[config.mk]
export PLATFORM = asap7
export DESIGN_NAME = subkey_gen_flat
export DESIGN_NICKNAME = d
export VERILOG_FILES = /design/src/rtl/subkey_if.sv /design/src/rtl/subkey_gen.sv /design/src/flat_wrapper.sv
export SDC_FILE = /design/constraint.sdc
export NUM_CORES = 1
export LEC_CHECK = 0
export BUFFER_PORTS_ARGS = -buffer_cell BUFx2_ASAP7_75t_R
export CAP_MARGIN = 10
export CORE_ASPECT_RATIO = 1.2
export CORE_MARGIN = 2
export CORE_UTILIZATION = 40
export CORNER = TC
export CTS_CLUSTER_SIZE = 16
export DETAILED_ROUTE_END_ITERATION = 12
export HOLD_SLACK_MARGIN = 12.0
export PLACE_DENSITY = 0.69
export SLEW_MARGIN = 10
export SYNTH_ARGS = -nofsm -noshare
export SYNTH_HDL_FRONTEND = slang
export SYNTH_SLANG_ARGS = --single-unit
[constraint.sdc]
# times in ps, capacitances in fF
create_clock -name clk -period 280 [get_ports clk]
set_input_delay 42 -clock clk [delete_from_list [all_inputs] [get_ports clk]]
set_output_delay 42 -clock clk [all_outputs]
set_load 5 [all_outputs]
[src/rtl/subkey_if.sv]
// Subkey generator bus: the start/key request and the per-round subkey stream.
interface subkey_if;
  logic        start;
  logic        decrypt;
  logic [55:0] droppedKey;
  logic [47:0] subkey;
  logic        subkey_valid;
  logic [3:0]  round;
  logic        busy;
  logic        done;

  modport master (
    output start, decrypt, droppedKey,
    input  subkey, subkey_valid, round, busy, done
  );

  modport slave (
    input  start, decrypt, droppedKey,
    output subkey, subkey_valid, round, busy, done
  );
endinterface

[src/rtl/subkey_gen.sv]
// DES key schedule: turns a PC-1 reduced key into sixteen PC-2 round subkeys,
// one per cycle, in encrypt order (K1..K16) or, when SUBKEY_DECRYPT_EN is
// defined, optionally in decrypt order (K16..K1) using right rotations.
// Without SUBKEY_DECRYPT_EN the decrypt input is accepted but ignored.
module subkey_gen (
  input  logic     clk,
  input  logic     rst,
  subkey_if.slave  bus
);

  typedef enum logic {IDLE, RUN} state_t;

  // PC-2 selection: entry n names the DES bit of C||D that feeds subkey bit n.
  localparam int PC2_TAB [48] = '{
    14, 17, 11, 24,  1,  5,  3, 28, 15,  6, 21, 10,
    23, 19, 12,  4, 26,  8, 16,  7, 27, 20, 13,  2,
    41, 52, 31, 37, 47, 55, 30, 40, 51, 45, 33, 48,
    44, 49, 39, 56, 34, 53, 46, 42, 50, 36, 29, 32
  };

  // Rounds 1, 2, 9 and 16 rotate by one position, all others by two.
  function automatic logic single_shift(input logic [4:0] i);
    return (i == 5'd1) || (i == 5'd2) || (i == 5'd9) || (i == 5'd16);
  endfunction

  function automatic logic [27:0] rotl28(input logic [27:0] x, input logic one);
    return one ? {x[26:0], x[27]} : {x[25:0], x[27:26]};
  endfunction

`ifdef SUBKEY_DECRYPT_EN
  function automatic logic [27:0] rotr28(input logic [27:0] x, input logic one);
    return one ? {x[0], x[27:1]} : {x[1:0], x[27:2]};
  endfunction
`endif

  // Bit 55 of cd is DES bit 1, so DES bit b lives at index 56-b.
  function automatic logic [47:0] pc2(input logic [55:0] cd);
    logic [47:0] out;
    out = '0;
    for (int n = 0; n < 48; n++) begin
      out[6'(47 - n)] = cd[6'(56 - PC2_TAB[n])];
    end
    return out;
  endfunction

  state_t      state, state_n;
  logic [27:0] c_q, c_n, d_q, d_n;
  logic [27:0] c_step, d_step;
  logic [3:0]  idx_q, idx_n;     // index of the last emitted step, 0..15
  logic [3:0]  round_q, round_n;
  logic [47:0] key_q, key_n;
  logic        vld_q, vld_n;
  logic        busy_q, busy_n;
  logic        done_q, done_n;
`ifdef SUBKEY_DECRYPT_EN
  logic        mode_q, mode_n;
`else
  logic        unused_decrypt;
  assign unused_decrypt = bus.decrypt;
`endif

  // Register the FSM, the rotating C/D halves and the subkey outputs.
  always_ff @(posedge clk or posedge rst) begin
    if (rst) begin
      state   <= IDLE;
      c_q     <= '0;
      d_q     <= '0;
      idx_q   <= '0;
      round_q <= '0;
      key_q   <= '0;
      vld_q   <= 1'b0;
      busy_q  <= 1'b0;
      done_q  <= 1'b0;
`ifdef SUBKEY_DECRYPT_EN
      mode_q  <= 1'b0;
`endif
    end else begin
      state   <= state_n;
      c_q     <= c_n;
      d_q     <= d_n;
      idx_q   <= idx_n;
      round_q <= round_n;
      key_q   <= key_n;
      vld_q   <= vld_n;
      busy_q  <= busy_n;
      done_q  <= done_n;
`ifdef SUBKEY_DECRYPT_EN
      mode_q  <= mode_n;
`endif
    end
  end

  // Next-state and next-output logic: one rotation step and one subkey per RUN cycle.
  always_comb begin
    state_n = state;
    c_n     = c_q;
    d_n     = d_q;
    c_step  = c_q;
    d_step  = d_q;
    idx_n   = idx_q;
    round_n = round_q;
    key_n   = key_q;
    vld_n   = 1'b0;
    busy_n  = 1'b0;
    done_n  = 1'b0;
`ifdef SUBKEY_DECRYPT_EN
    mode_n  = mode_q;
`endif
    case (state)
      IDLE: begin
        if (bus.start) begin
          state_n = RUN;
          idx_n   = 4'd0;
          vld_n   = 1'b1;
          busy_n  = 1'b1;
`ifdef SUBKEY_DECRYPT_EN
          mode_n  = bus.decrypt;
          if (bus.decrypt) begin
            // Total rotation over 16 rounds is 28, so K16 uses C0/D0 as-is.
            c_step  = bus.droppedKey[55:28];
            d_step  = bus.droppedKey[27:0];
            round_n = 4'd15;
          end else begin
            c_step  = rotl28(bus.droppedKey[55:28], 1'b1);
            d_step  = rotl28(bus.droppedKey[27:0], 1'b1);
            round_n = 4'd0;
          end
`else
          c_step  = rotl28(bus.droppedKey[55:28], 1'b1);
          d_step  = rotl28(bus.droppedKey[27:0], 1'b1);
          round_n = 4'd0;
`endif
          c_n   = c_step;
          d_n   = d_step;
          key_n = pc2({c_step, d_step});
        end
      end
      RUN: begin
        if (idx_q == 4'd15) begin
          state_n = IDLE;
        end else begin
          idx_n  = idx_q + 4'd1;
          vld_n  = 1'b1;
          busy_n = 1'b1;
          done_n = (idx_q == 4'd14);
`ifdef SUBKEY_DECRYPT_EN
          if (mode_q) begin
            // Step j = idx+2 undoes the rotation of round 18-j = 16-idx.
            c_step  = rotr28(c_q, single_shift(5'd16 - {1'b0, idx_q}));
            d_step  = rotr28(d_q, single_shift(5'd16 - {1'b0, idx_q}));
            round_n = round_q - 4'd1;
          end else begin
            c_step  = rotl28(c_q, single_shift({1'b0, idx_q} + 5'd2));
            d_step  = rotl28(d_q, single_shift({1'b0, idx_q} + 5'd2));
            round_n = round_q + 4'd1;
          end
`else
          c_step  = rotl28(c_q, single_shift({1'b0, idx_q} + 5'd2));
          d_step  = rotl28(d_q, single_shift({1'b0, idx_q} + 5'd2));
          round_n = round_q + 4'd1;
`endif
          c_n   = c_step;
          d_n   = d_step;
          key_n = pc2({c_step, d_step});
        end
      end
      default: state_n = IDLE;
    endcase
  end

  assign bus.subkey       = key_q;
  assign bus.subkey_valid = vld_q;
  assign bus.round        = round_q;
  assign bus.busy         = busy_q;
  assign bus.done         = done_q;

endmodule

[src/flat_wrapper.sv]
// flat-port wrapper written by rule: the top's interface ports become plain ports
module subkey_gen_flat 
  (clk, rst, bus_start, bus_decrypt, bus_droppedKey, bus_subkey, bus_subkey_valid, bus_round, bus_busy, bus_done);
  subkey_if bus_i ();
  input  logic clk;
  input  logic rst;
  input wire logic [$bits(bus_i.start)-1:0] bus_start;
  input wire logic [$bits(bus_i.decrypt)-1:0] bus_decrypt;
  input wire logic [$bits(bus_i.droppedKey)-1:0] bus_droppedKey;
  output wire logic [$bits(bus_i.subkey)-1:0] bus_subkey;
  output wire logic [$bits(bus_i.subkey_valid)-1:0] bus_subkey_valid;
  output wire logic [$bits(bus_i.round)-1:0] bus_round;
  output wire logic [$bits(bus_i.busy)-1:0] bus_busy;
  output wire logic [$bits(bus_i.done)-1:0] bus_done;
  assign bus_i.start = bus_start;
  assign bus_i.decrypt = bus_decrypt;
  assign bus_i.droppedKey = bus_droppedKey;
  assign bus_subkey = bus_i.subkey;
  assign bus_subkey_valid = bus_i.subkey_valid;
  assign bus_round = bus_i.round;
  assign bus_busy = bus_i.busy;
  assign bus_done = bus_i.done;
  subkey_gen u_core (.clk(clk), .rst(rst), .bus(bus_i));
endmodule
Yosys cells after proc, flatten, opt, wreduce, memory -nomap -nowiden
Cells that the tools add are included.
{"block": "op_classes", "n_addsub": 3, "eq_ne": 8, "muxes": 21, "bitwise_logic": 1, "reduce_logical": 4}
{"operator": "2-to-1 mux 28 bit", "n": 6}
{"operator": "case mux 28 bit (2 select lines)", "n": 2}
{"operator": "2-to-1 mux 48 bit", "n": 2}
{"operator": "case mux 48 bit (2 select lines)", "n": 1}
{"operator": "case mux 4 bit (2 select lines)", "n": 2}
{"operator": "2-to-1 mux 4 bit", "n": 3}
{"operator": "adder 4 x 1 -> 4 bit (second input constant)", "n": 2}
{"operator": "== test 4 bit (second input constant)", "n": 2}
{"operator": "adder 4 x 2 -> 5 bit (second input constant)", "n": 1}
{"operator": "== test 5 x 1 -> 1 bit (second input constant)", "n": 1}
{"operator": "== test 5 x 2 -> 1 bit (second input constant)", "n": 1}
{"operator": "== test 5 x 4 -> 1 bit (second input constant)", "n": 1}
{"operator": "== test 5 bit (second input constant)", "n": 1}
{"operator": "2-to-1 mux 1 bit", "n": 4}
{"operator": "!= test 2 bit (second input constant)", "n": 2}
{"operator": "logical OR 1 bit", "n": 3}
{"operator": "case mux 1 bit (2 select lines)", "n": 1}
{"operator": "AND reduction 2 bit", "n": 1}
{"operator": "NOT 1 bit", "n": 1}
{"block": "totals", "regBits": 114, "input_bits": 60, "out_inout_bits": 55, "word_cells": 44}

Longest topological paths before layout
Gate-level depths: netlist of run 1.
{"block": "depth", "depth_word": 8, "depth_mapped": 9, "ltp_nobuf": 5}

Least setup slack after synthesis of run 1
OpenSTA, ideal clock, no wires.
{"block": "synth_path", "kind": "reg2reg", "start": "reg u_core.idx_q[0]", "end": "reg u_core.c_q[0]", "setup_ps": 28.6, "arrival_ps": 248.8, "required_ps": 251.4, "path_slack_ps": 2.6, "stages_incl_launch_ff": 8, "n_path_buf": 2, "synth_period_minus_slack_ps": 277.4, "cell_sequence": "DFFASRHQNx1 BUFx4f XOR2x2 AOI21x1 BUFx6f NAND2x1 OA211x2 OAI22x1"}
{"block": "synth_via", "elab_chain_cells": 8, "word_cells_on_any_way": 14, "classes_between": "add/sub: 1; eq/ne: 6; mux: 3; reduce/logical: 4"}
{"element": "start: declaration", "line_no": "subkey_gen.sv:49", "text": "logic [3:0] idx_q, idx_n;"}
{"element": "start signal: assignment", "line_no": "subkey_gen.sv:81", "text": "idx_q <= idx_n;"}
{"element": "adder 4 x 2 -> 5 bit", "line_no": "subkey_gen.sv:158", "text": "c_step = rotl28(c_q, single_shift({1'b0, idx_q} + 5'd2));"}
{"element": "== test 5 x 1 -> 1 bit or == test 5 x 2 -> 1 bit (tied branches)", "line_no": "subkey_gen.sv:23", "text": "return (i == 5'd1) || (i == 5'd2) || (i == 5'd9) || (i == 5'd16);"}
{"element": "logical OR 1 bit (3 in series)", "line_no": "subkey_gen.sv:23"}
{"element": "2-to-1 mux 28 bit", "line_no": "subkey_gen.sv:27", "text": "return one ? {x[26:0], x[27]} : {x[25:0], x[27:26]};"}
{"element": "2-to-1 mux 28 bit"}
{"element": "case mux 28 bit (2 select lines)"}
{"element": "end signal: assignment", "line_no": "subkey_gen.sv:79", "text": "c_q <= c_n;"}
{"element": "end: declaration", "line_no": "subkey_gen.sv:47", "text": "logic [27:0] c_q, c_n, d_q, d_n;"}
Parallel ways exist; a longest one is shown, timed or not. The select of a mux whose other input is x is not followed.
A chain may end at the register's enable or synchronous reset.

Final worst setup path of run 1
{"block": "layout_path", "start": "reg u_core.idx_q[1]", "end": "reg u_core.d_q[8]"}
{"block": "layout_via", "elab_chain_cells": 8, "word_cells_on_any_way": 14, "classes_between": "add/sub: 1; eq/ne: 6; mux: 3; reduce/logical: 4"}
{"element": "adder 4 x 2 -> 5 bit", "line_no": "subkey_gen.sv:159", "text": "d_step = rotl28(d_q, single_shift({1'b0, idx_q} + 5'd2));"}
{"element": "== test 5 x 1 -> 1 bit or == test 5 x 2 -> 1 bit (tied branches)", "line_no": "subkey_gen.sv:23"}
{"element": "logical OR 1 bit (3 in series)", "line_no": "subkey_gen.sv:23"}
{"element": "2-to-1 mux 28 bit", "line_no": "subkey_gen.sv:27"}
{"element": "2-to-1 mux 28 bit"}
{"element": "case mux 28 bit (2 select lines)"}
{"element": "end signal: assignment", "line_no": "subkey_gen.sv:80", "text": "d_q <= d_n;"}
{"element": "end: declaration", "line_no": "subkey_gen.sv:47"}
Parallel ways exist; a longest one is shown, timed or not. The select of a mux whose other input is x is not followed.

==> results of run 1 <==
cell families (layout without fill, tap and decap cells):
kind of cell             Yosys count  in the layout
buffers and inverters            158            220
adder cells (fa/ha/maj)            1              1
AND/OR/NAND/NOR                  113            113
other                              2             88
XOR/XNOR                           2              2
AO/OA/AOI/OAI                    152            152
flip-flops                        66             66
area by class of cell:
class	instances	area share
inverters	66	0.0388
multi-input cells	268	0.366
clock inverters	2	0.00210
repair buffers	138	0.152
well taps	100	0.0383
flip-flops and latches	66	0.328
tie cells	88	0.0505
clock buffers	14	0.0237
metal layers:
layer / share of wire / vias up
M1: - / 1889
M2: 0.33 / 2755
M3: 0.51 / 314
M4: 0.093 / 83
M5: 0.066 / 2
M6: 0 / 0
M7: 0 / -
critical path: cells and delay by family, from the launching register on:
family	cells	cell delay, ps
simple gates	1	60
compound gates	2	62
flops	1	73
buf+inv	1	52
cell usage in the layout, fill, tap and decap left out, types with 2 or more instances in the layout:
cell / instances
BUFx2_ASAP7_75t_R: 109
OR3x1_ASAP7_75t_R: 85
DFFASRHQNx1_ASAP7_75t_R: 66
TIEHIx1_ASAP7_75t_R: 66
INVx1_ASAP7_75t_R: 63
OA21x2_ASAP7_75t_R: 48
AO32x1_ASAP7_75t_R: 39
TIELOx1_ASAP7_75t_R: 22
OAI21x1_ASAP7_75t_R: 19
BUFx3_ASAP7_75t_R: 17
OAI22x1_ASAP7_75t_R: 16
OA211x2_ASAP7_75t_R: 16
NAND2x1_ASAP7_75t_R: 15
BUFx6f_ASAP7_75t_R: 10
AO21x1_ASAP7_75t_R: 9
BUFx4_ASAP7_75t_R: 9
BUFx10_ASAP7_75t_R: 4
INVx3_ASAP7_75t_R: 3
NOR2x1_ASAP7_75t_R: 3
AND3x1_ASAP7_75t_R: 3
AND2x2_ASAP7_75t_R: 2
OR4x1_ASAP7_75t_R: 2
OA221x2_ASAP7_75t_R: 2
per-stage QoR:
| stage | hold slack, ps | setup slack [ps] |
|---|---|---|
| global placement | 56.4 | 9.17 |
| CTS | 15.2 | 1.07 |
| floorplan | 49.7 | 2.60 |
| detailed placement | 57.1 | 6.82 |
| finish | 16.5 | 5.09 |
| global route | 14.0 | -3.54 |
sequential cells by signal, indices dropped and copies added, names as in the netlist:
signal                   cells
u_core.bus.done              1
u_core.bus.round             4
u_core.d_q                  27
u_core.idx_q                 4
u_core.c_q                  28
u_core.bus.subkey            1
u_core.bus.subkey_valid      1
report_power, final:
part | internal, uW | total (uW) | switching, uW | leakage [uW]
combinational | 886 | 1800 | 916 | 0.0400
clock | 124 | 227 | 104 | 0.00255
sequential | 539 | 629 | 90.3 | 0.0119
total | 1550 | 2660 | 1110 | 0.0544
timing repair:
| action | 4_1_cts | 5_1_grt |
|---|---|---|
| hold buffers | 19 | 0 |
| cloned | 0 | 1 |
| pin swaps | 0 | 1 |
| setup buffers | 0 | 3 |
| setup endpoints to repair | 2 | 38 |
| endpoints found under the hold margin | 33 | 0 |
| resized for setup | 9 | 0 |
final timing paths:
kind                                   to  slack [ps]  cells past startpoint
hold reg to reg            u_core.c_q[19]          57                      1
setup / recovery            u_core.d_q[8]           5                      4
min in group asynchronous  u_core.d_q[25]          23                      4
setup reg to reg            u_core.d_q[8]           5                      4
hold / removal             u_core.d_q[24]          17                      4
max in group asynchronous  u_core.d_q[18]         157                      5
==> results.cfg, run 1 <==
[placement]
gp_routability_congestion = 0.552
placed_wire_length_estimate_after_detailed_placement_um = 1110
placedInstanceArea_sq_um = 72.1
dp_cells = 703
place.port_buffers = 91

[setup_path]
crit_slowest_cell = DFFASRHQNx1_ASAP7_75t_R
critical_path_peak_fanout = 34
crit_type = reg -> reg
max_stage_delay_ps = 73
cp.arrival_ps = 318
worst_ep_required_time_ps = 323
endpoint_kind = register
worstSetupStartpointType = register
regToRegStartpoint = u_core.idx_q[1]
critical_path_start = u_core.idx_q[1]
crit_chain = OR5x1, OAI21x1, BUFx3, AO32x1

[power_and_ir_drop]
design_power_uw = 2660
p_per_area_nw_per_um2 = 34900
p_leak_uw = 0.0544
irDropWorstVdd_mv = 9.35

[synth]
synth-compound-area-share = 0.274
synth-xor-area-share = 0.00501
synthAdderAreaFrac = 0.00205
postSynth.topFlopCell = DFFASRHQNx1_ASAP7_75t_R
avgSynthCellArea_sq_um = 0.130
synthMostInstantiatedCell = OR3x1_ASAP7_75t_R
netlist_top_cells_count = OR3x1_ASAP7_75t_R, BUFx2_ASAP7_75t_R, DFFASRHQNx1_ASAP7_75t_R, INVx1_ASAP7_75t_R, OA21x2_ASAP7_75t_R
ys_warn_count = 1
yosys_register_bits = 66
yosysTopAreaCell = DFFASRHQNx1_ASAP7_75t_R
synthCells = 494
synthDominantCellAreaShare = 0.391
synthesis.area_sq_um = 64.0
synth-seq-area-share = 0.391
synth_area_leaders = DFFASRHQNx1_ASAP7_75t_R, OR3x1_ASAP7_75t_R, BUFx2_ASAP7_75t_R
synthSimpleGateAreaFrac = 0.156
largest_family_of_logic_cells_by_synthesized_area = compound AO/OA/AOI/OAI gates
yosysUniqueCellTypes = 32
postSynth.asyncResetShare = 1.00

[global_routing]
overflow_left_after_global_routing = 0
grtUsagem4 = 0.0228
grt_start_max_net_pins = 84
first_global_vias = 4743
use_m3 = 0.132
grt_pass1_wl_um = 2400
most_utilized_layer_in_the_global_route_result = M2
grt_m2_use = 0.134
grt_usage = 0.0653

[final_layout]
final_cell_count_no_fill = 742
filler_cell_count = 859
multiInputGateArea_sq_um = 27.9
finalInstanceArea_sq_um = 76.2
finalNetCount = 697
syn2layout_area_growth_pct = 19.1
post_layout_util = 0.493
sequential_cell_area_sq_um = 25.0
layout-drive-gt1-share = 0.360
antenna_cells_inserted = 0

[clock_tree]
cts.htree.levels = 3
inserted_clock_buffers = 9
clkSinkCount = 66
tritoncts = done
cts_buffer_depth = 2
worst_setup_hold_path_clk_slew_ps = 23
clock_tree.root_cell = BUFx4_ASAP7_75t_R
clock_latency_ps = 62

[timing]
min_period_ps = 275
fmax_mhz = 3640
max_slew_margin = 0.640
setup_viol = 0
worst_clock_skew_ps = 3.76
fraction_of_the_cycle_the_final_worst_path_needs = 0.982
setup_total_negative_slack_ps = 0
drv_slew = 0
hold_violations = 0
rsz0062_at_grt = yes
worst_pin_slew_ps = 115

[floorplanning]
start_util = 0.414
top_level_ports = 115
die-width_um = 15.5
die_area_sq_um = 278
height_of_the_die_um = 17.9
coreArea_sq_um = 155
rows = 50

[drt]
final_antenna_net_count = 0
m3_length_um = 788
wire_length_on_m2_um = 521
drt-initial-drc-count = 151
drt_first_pass_iters = 3
routed_via_density = 6.80
dr_total_vias = 5043
routed_wl_um = 1560
drc = 0
drt_wl_cell_um = 2.10
m4WireLength_um = 144

[hold_path]
timing.hold.worst.start = bus_droppedKey[23]
hp-class = in -> reg

[run]
cap_viol_max_count = 0

[run_status]
run_status = completed
No activity file was read; power rests on OpenSTA's default activity.
==> run 2: changes to the inputs <==
--- a/config.mk
+++ b/config.mk
@@ -8,7 +8,6 @@
 export BUFFER_PORTS_ARGS = -buffer_cell BUFx2_ASAP7_75t_R
 export CAP_MARGIN = 10
 export CORE_ASPECT_RATIO = 1.2
-export CORE_MARGIN = 2
 export CORE_UTILIZATION = 40
 export CORNER = TC
 export CTS_CLUSTER_SIZE = 16
==> run 2 against run 1 <==
Net effect:
- the flow now finishes with violations (negative setup slack)
- flip-flop and latch count is the same
- core utilization about the same
- die area fell by 23%
- global-route usage rose by 1.6 points
- sequential share of layout area shrank 0.79 points
- register-to-register slack worse by 7 ps
- cell count rose by 2.3%
- routed wire length is 6.2% lower
- largest power group unchanged
==> results.cfg, run 2 (synthesis results as in run 1) <==
[drt]
routed_wl_um = 1460
routed_via_density = 6.80
drt_wl_cell_um = 1.92
drt_first_pass_iters = 4
final_antenna_net_count = 0
dr_total_vias = 5163
drt-initial-drc-count = 159
drc = 0

[clock_tree]
clock_latency_ps = 63
clock_tree.root_cell = BUFx4_ASAP7_75t_R
inserted_clock_buffers = 9
cts_buffer_depth = 2
tritoncts = done
clkSinkCount = 66
cts.htree.levels = 3
worst_setup_hold_path_clk_slew_ps = 23

[timing]
max_slew_margin = 0.697
fraction_of_the_cycle_the_final_worst_path_needs = 1.01
min_period_ps = 282
setup_viol = 1
hold_violations = 0
final.hold.worst_slack_ps = 15.5
worst_pin_slew_ps = 96.9
fmax_mhz = 3550
drv_slew = 0
rsz0062_at_grt = yes
worst_clock_skew_ps = 4.35
setup_slack_ps = -1.58
setup_total_negative_slack_ps = -1.58

[power_and_ir_drop]
p_leak_uw = 0.0583
p_per_area_nw_per_um2 = 34800
netSwitchingFraction = 0.413
p_int_uw = 1600
irDropWorstVdd_mv = 7.28
clock_power_share = 0.081
p_sw_uw = 1120
combPwrFrac = 0.688
seq_power_share = 0.231

[final_layout]
number_of_flip_flops_in_the_largest_register = 28
mostFrequentLayoutCells = BUFx2_ASAP7_75t_R, OR3x1_ASAP7_75t_R, DFFASRHQNx1_ASAP7_75t_R, TIEHIx1_ASAP7_75t_R, INVx1_ASAP7_75t_R
post_layout_util = 0.493
antenna_cells_inserted = 0
layout-drive-gt1-share = 0.374
finalNetCount = 712
layout_commonest_cell = BUFx2_ASAP7_75t_R
finalInstanceArea_sq_um = 78.1
largestRegisters = u_core.c_q x28, u_core.d_q x27
top_register = u_core.c_q
final_cell_count_no_fill = 759
syn2layout_area_growth_pct = 22.0

[setup_path]
cp.arrival_ps = 338
critical_path_peak_fanout = 11
worst_path_most_repeated_cell = BUFx6f_ASAP7_75t_R
worstSetupStartpointType = register
path_buf_inv = 3
crit_type = reg -> reg
crit_family = flip-flops
worst_ep_required_time_ps = 337
max_stage_delay_ps = 75
endpoint_kind = register
crit_chain = OR5x1, OAI21x1, INVx3, BUFx6f, BUFx6f, OA21x2, AO32x1
crit_slowest_cell = DFFASRHQNx1_ASAP7_75t_R

[global_routing]
overflow_left_after_global_routing = 0
grt_pass1_wl_um = 2280
grt_usage = 0.0814
grt_start_max_net_pins = 79
first_global_vias = 4982

[placement]
gp_routability_congestion = 0.534
placed_wire_length_estimate_after_detailed_placement_um = 1030
placedInstanceArea_sq_um = 72.3
place.port_buffers = 91
dp_cells = 707

[run]
cap_viol_max_count = 0

[floorplanning]
coreArea_sq_um = 158
height_of_the_die_um = 15.9
top_level_ports = 115
die-width_um = 13.5
rows = 51
start_util = 0.404
die_area_sq_um = 215

[run_status]
run_status = finished with violations
failed_checks = negative setup slack

[hold_path]
hp-class = in -> reg
run 2: power by group through the flow:
stage                     combinational [uW]  clock, uW  sequential, uW
after global routing                    1960        229             639
after floorplan                         1640          0             624
after CTS                               1780        220             631
final                                   1870        220             630
after detailed placement                1750          0             641
after global placement                  1730          0             638
run 2: stage by stage:
| step | worst slack [ps] | power, uW |
|---|---|---|
| final | -1.58 | 2720 |
| after global routing | -6.65 | 2820 |
| after CTS | 0.148 | 2630 |
| after detailed placement | 6.76 | 2390 |
| after global placement | 9.84 | 2370 |
| after floorplan | 2.60 | 2270 |
run 2: layer usage:
layer / track usage / wire [um]
M2: 0.168 / 490
M4: 0.0219 / 132
M5: 0.0332 / 86
M7: 0 / 0
M6: 0 / 0
M3: 0.174 / 750
run 2: layout make-up:
type	count	area, sq um
Fill cell	904	80.3
Multi-Input combinational cell	268	27.9
Sequential cell	66	25.0
Timing Repair Buffer	153	13.5
Tie cell	88	3.85
Tap cell	102	2.97
Inverter	66	2.96
Clock buffer	13	1.68
Clock inverter	3	0.219
run 2: worst register-to-register path, stage delays in order (launching register included):
cell,delay (ps)
DFFASRHQNx1_ASAP7_75t_R,75
OR5x1_ASAP7_75t_R,60
OAI21x1_ASAP7_75t_R,19
INVx3_ASAP7_75t_R,19
BUFx6f_ASAP7_75t_R,24
BUFx6f_ASAP7_75t_R,25
OA21x2_ASAP7_75t_R,21
AO32x1_ASAP7_75t_R,31
run 2: final timing paths:
check / slack, ps / cells after the start / end / start
worst max-delay path: -2 / 7 / u_core.d_q[18] / u_core.idx_q[2]
worst min-delay path: 15 / 4 / u_core.c_q[4] / bus_droppedKey[31]
worst max register to register: -2 / 7 / u_core.d_q[18] / u_core.idx_q[2]
worst min register to register: 56 / 1 / u_core.c_q[6] / u_core.c_q[6]
max in group asynchronous: 174 / 5 / u_core.d_q[3] / rst
min in group asynchronous: 22 / 4 / u_core.c_q[4] / rst
run 2: what timing repair did:
| item | CTS | global route |
|---|---|---|
| setup endpoints to repair | 2 | 39 |
| pin swaps | 0 | 6 |
| setup buffers | 1 | 14 |
| hold endpoints to repair | 31 | 0 |
| resized for setup | 7 | 8 |
| cloned | 0 | 2 |
| hold buffers | 19 | 0 |
==> run 3: changes to the inputs <==
--- a/config.mk
+++ b/config.mk
@@ -7,13 +7,14 @@
 export LEC_CHECK = 0
 export BUFFER_PORTS_ARGS = -buffer_cell BUFx2_ASAP7_75t_R
 export CAP_MARGIN = 10
-export CORE_ASPECT_RATIO = 1.2
+export CORE_ASPECT_RATIO = 1.5
 export CORE_UTILIZATION = 40
 export CORNER = TC
 export CTS_CLUSTER_SIZE = 16
 export DETAILED_ROUTE_END_ITERATION = 12
 export HOLD_SLACK_MARGIN = 12.0
 export PLACE_DENSITY = 0.69
+export SKIP_LAST_GASP = 1
 export SLEW_MARGIN = 10
 export SYNTH_ARGS = -nofsm -noshare
 export SYNTH_HDL_FRONTEND = slang
==> run 3 against run 2 <==
Net effect:
- the flow still finishes with violations (negative setup slack)
- critical path type unchanged
- die area rose by 0.39%
- critical path depth did not move
- clock skew fell by 0.20 ps
- first-iteration DRC count fell by 8.8%
- non-clock buffer count fell by 15
- core utilization fell by 0.87 points
- clock-buffer cell count did not move
- critical endpoint is now u_core.d_q[9]
- worst hold slack improved by 0.87 ps
==> results.cfg, run 3 (synthesis results as in run 1) <==
[power_and_ir_drop]
p_leak_uw = 0.0540
irDropWorstVdd_mv = 11.3
design_power_uw = 2640
p_per_area_nw_per_um2 = 34500

[setup_path]
worst_ep_required_time_ps = 325
cp.arrival_ps = 325
crit_chain = BUFx3, AND4x1, AOI21x1, BUFx6f, NAND2x1, OA211x2, OAI22x1
worstSetupStartpointType = register
regToRegStartpoint = u_core.idx_q[1]
r2r_end = u_core.d_q[9]
max_stage_delay_ps = 74
worst-r2r-cell-count = 7
r2r_slack_ps = -0.4
crit_slowest_cell = DFFASRHQNx1_ASAP7_75t_R
crit_type = reg -> reg
endpoint_kind = register
critical_path_peak_fanout = 23

[final_layout]
syn2layout_area_growth_pct = 19.5
final_cell_count_no_fill = 757
multiInputGateArea_sq_um = 27.9
largestRegisters = u_core.c_q x28, u_core.d_q x27
layout_commonest_cell = BUFx2_ASAP7_75t_R
number_of_flip_flops_in_the_largest_register = 28
layout-drive-gt1-share = 0.359
antenna_cells_inserted = 0
filler_cell_count = 907
top_register = u_core.c_q
sequential_cell_area_sq_um = 25.0
mostFrequentLayoutCells = BUFx2_ASAP7_75t_R, OR3x1_ASAP7_75t_R, DFFASRHQNx1_ASAP7_75t_R, TIEHIx1_ASAP7_75t_R, INVx1_ASAP7_75t_R
finalNetCount = 698

[global_routing]
overflow_left_after_global_routing = 0
grt_usage = 0.0805
grt_start_max_net_pins = 84
grt_pass1_wl_um = 2250
first_global_vias = 4850

[timing]
setup_viol = 2
fraction_of_the_cycle_the_final_worst_path_needs = 1.00
worst_pin_slew_ps = 144
worst_clock_skew_ps = 4.14
max_slew_margin = 0.549
drv_slew = 0
setup_total_negative_slack_ps = -0.665
min_period_ps = 280
hold_violations = 0
fmax_mhz = 3570
final.hold.worst_slack_ps = 16.4
setup_slack_ps = -0.438
rsz0062_at_grt = yes

[clock_tree]
clock_tree.root_cell = BUFx4_ASAP7_75t_R
clkSinkCount = 66
cts.htree.levels = 3
inserted_clock_buffers = 9
worst_setup_hold_path_clk_slew_ps = 23
tritoncts = done
cts_buffer_depth = 2
clock_latency_ps = 63

[hold_path]
hp-class = in -> reg
timing.hold.worst.start = bus_droppedKey[33]
number_of_cells_on_the_worst_hold_path = 4
worst_hold_path.endpoint = u_core.c_q[6]

[drt]
routed_via_density = 6.65
drt-initial-drc-count = 145
drc = 0
routed_wl_um = 1440
wire_length_on_m2_um = 463
m3_length_um = 782
final_antenna_net_count = 0
drt_first_pass_iters = 4
dr_total_vias = 5036
m4WireLength_um = 122
drt_wl_cell_um = 1.90

[run]
cap_viol_max_count = 0

[floorplanning]
coreArea_sq_um = 158
start_util = 0.405
die_area_sq_um = 216
rows = 57
top_level_ports = 115
height_of_the_die_um = 17.5
die-width_um = 12.3

[placement]
gp_routability_congestion = 0.536
dp_cells = 715
dp_worst_setup_slack_ps = 3.05
placed_wire_length_estimate_after_detailed_placement_um = 996
place.port_buffers = 91

[run_status]
run_status = finished with violations
failed_checks = negative setup slack
==> run 3: changes by cell type in the layout (fill, tap and decap cells not counted) <==
cell	change
BUFx3_ASAP7_75t_R	-12
BUFx12f_ASAP7_75t_R	-4
BUFx10_ASAP7_75t_R	-1
BUFx2_ASAP7_75t_R	+1
BUFx4f_ASAP7_75t_R	-1
BUFx6f_ASAP7_75t_R	+1
BUFx8_ASAP7_75t_R	+1
INVx1_ASAP7_75t_R	+1
INVx3_ASAP7_75t_R	-1
INVx4_ASAP7_75t_R	+1
==> run 3: worst max-delay path, delay by kind of cell, from the launching register on <==
family / cells / cell delay [ps]
flip-flops: 1 / 74
buffers and inverters: 2 / 62
AO/OA/AOI/OAI: 3 / 83
AND/OR/NAND/NOR: 2 / 34
==> run 3: final cells by class <==
class	instances	share of cell area
Multi-Input combinational cell	268	0.365
Clock inverter	3	0.00305
Tie cell	88	0.0503
Clock buffer	13	0.0215
Timing Repair Buffer	138	0.150
Tap cell	114	0.0435
Inverter	66	0.0387
Sequential cell	66	0.327
Timing Repair inverter	1	0.000572
==> run 3: through the flow <==
stage / utilization / area [sq um]
after floorplan: - / 67.8
after global placement: 0.458 / 72.3
after detailed placement: 0.458 / 72.3
after CTS: 0.481 / 76.0
after global routing: 0.484 / 76.5
final: 0.484 / 76.5
==> run 3: what timing repair did <==
item                                    4_1_cts  5_1_grt
hold buffers                                 19        0
pin swaps                                     0        1
resized for setup                             7        0
gates cloned                                  1        2
endpoints found under the hold margin        35        0
setup buffers                                 0        4
endpoints found under the setup margin        2       33
==> run 3: report_power, final <==
group	leakage (uW)	internal, uW	switching (uW)
Clock	0.00235	113	106
Sequential	0.0119	539	90.1
Combinational	0.0397	882	907
==> run 3: how the worst max path moves through the flow <==
| stage | cells after the start | end | startpoint | slack (ps) |
|---|---|---|---|---|
| after floorplan | 7 | u_core.c_q[0] | u_core.idx_q[0] | 3 |
| after global placement | 6 | u_core.d_q[15] | u_core.idx_q[1] | 5 |
| after detailed placement | 7 | u_core.d_q[20] | u_core.idx_q[0] | 3 |
| after CTS | 6 | u_core.bus.round[3] | u_core.idx_q[1] | 0.4 |
| after global routing | 7 | u_core.c_q[18] | u_core.idx_q[1] | -5 |
| final | 7 | u_core.d_q[9] | u_core.idx_q[1] | -0.4 |
==> run 3: metal layers <==
layer / track usage / vias up / part of all wire
M7: 0 / - / 0
M6: 0 / 0 / 0
M5: 0.0321 / 0 / 0.050
M4: 0.0221 / 80 / 0.085
M3: 0.181 / 302 / 0.54
M2: 0.156 / 2763 / 0.32
M1: - / 1891 / -
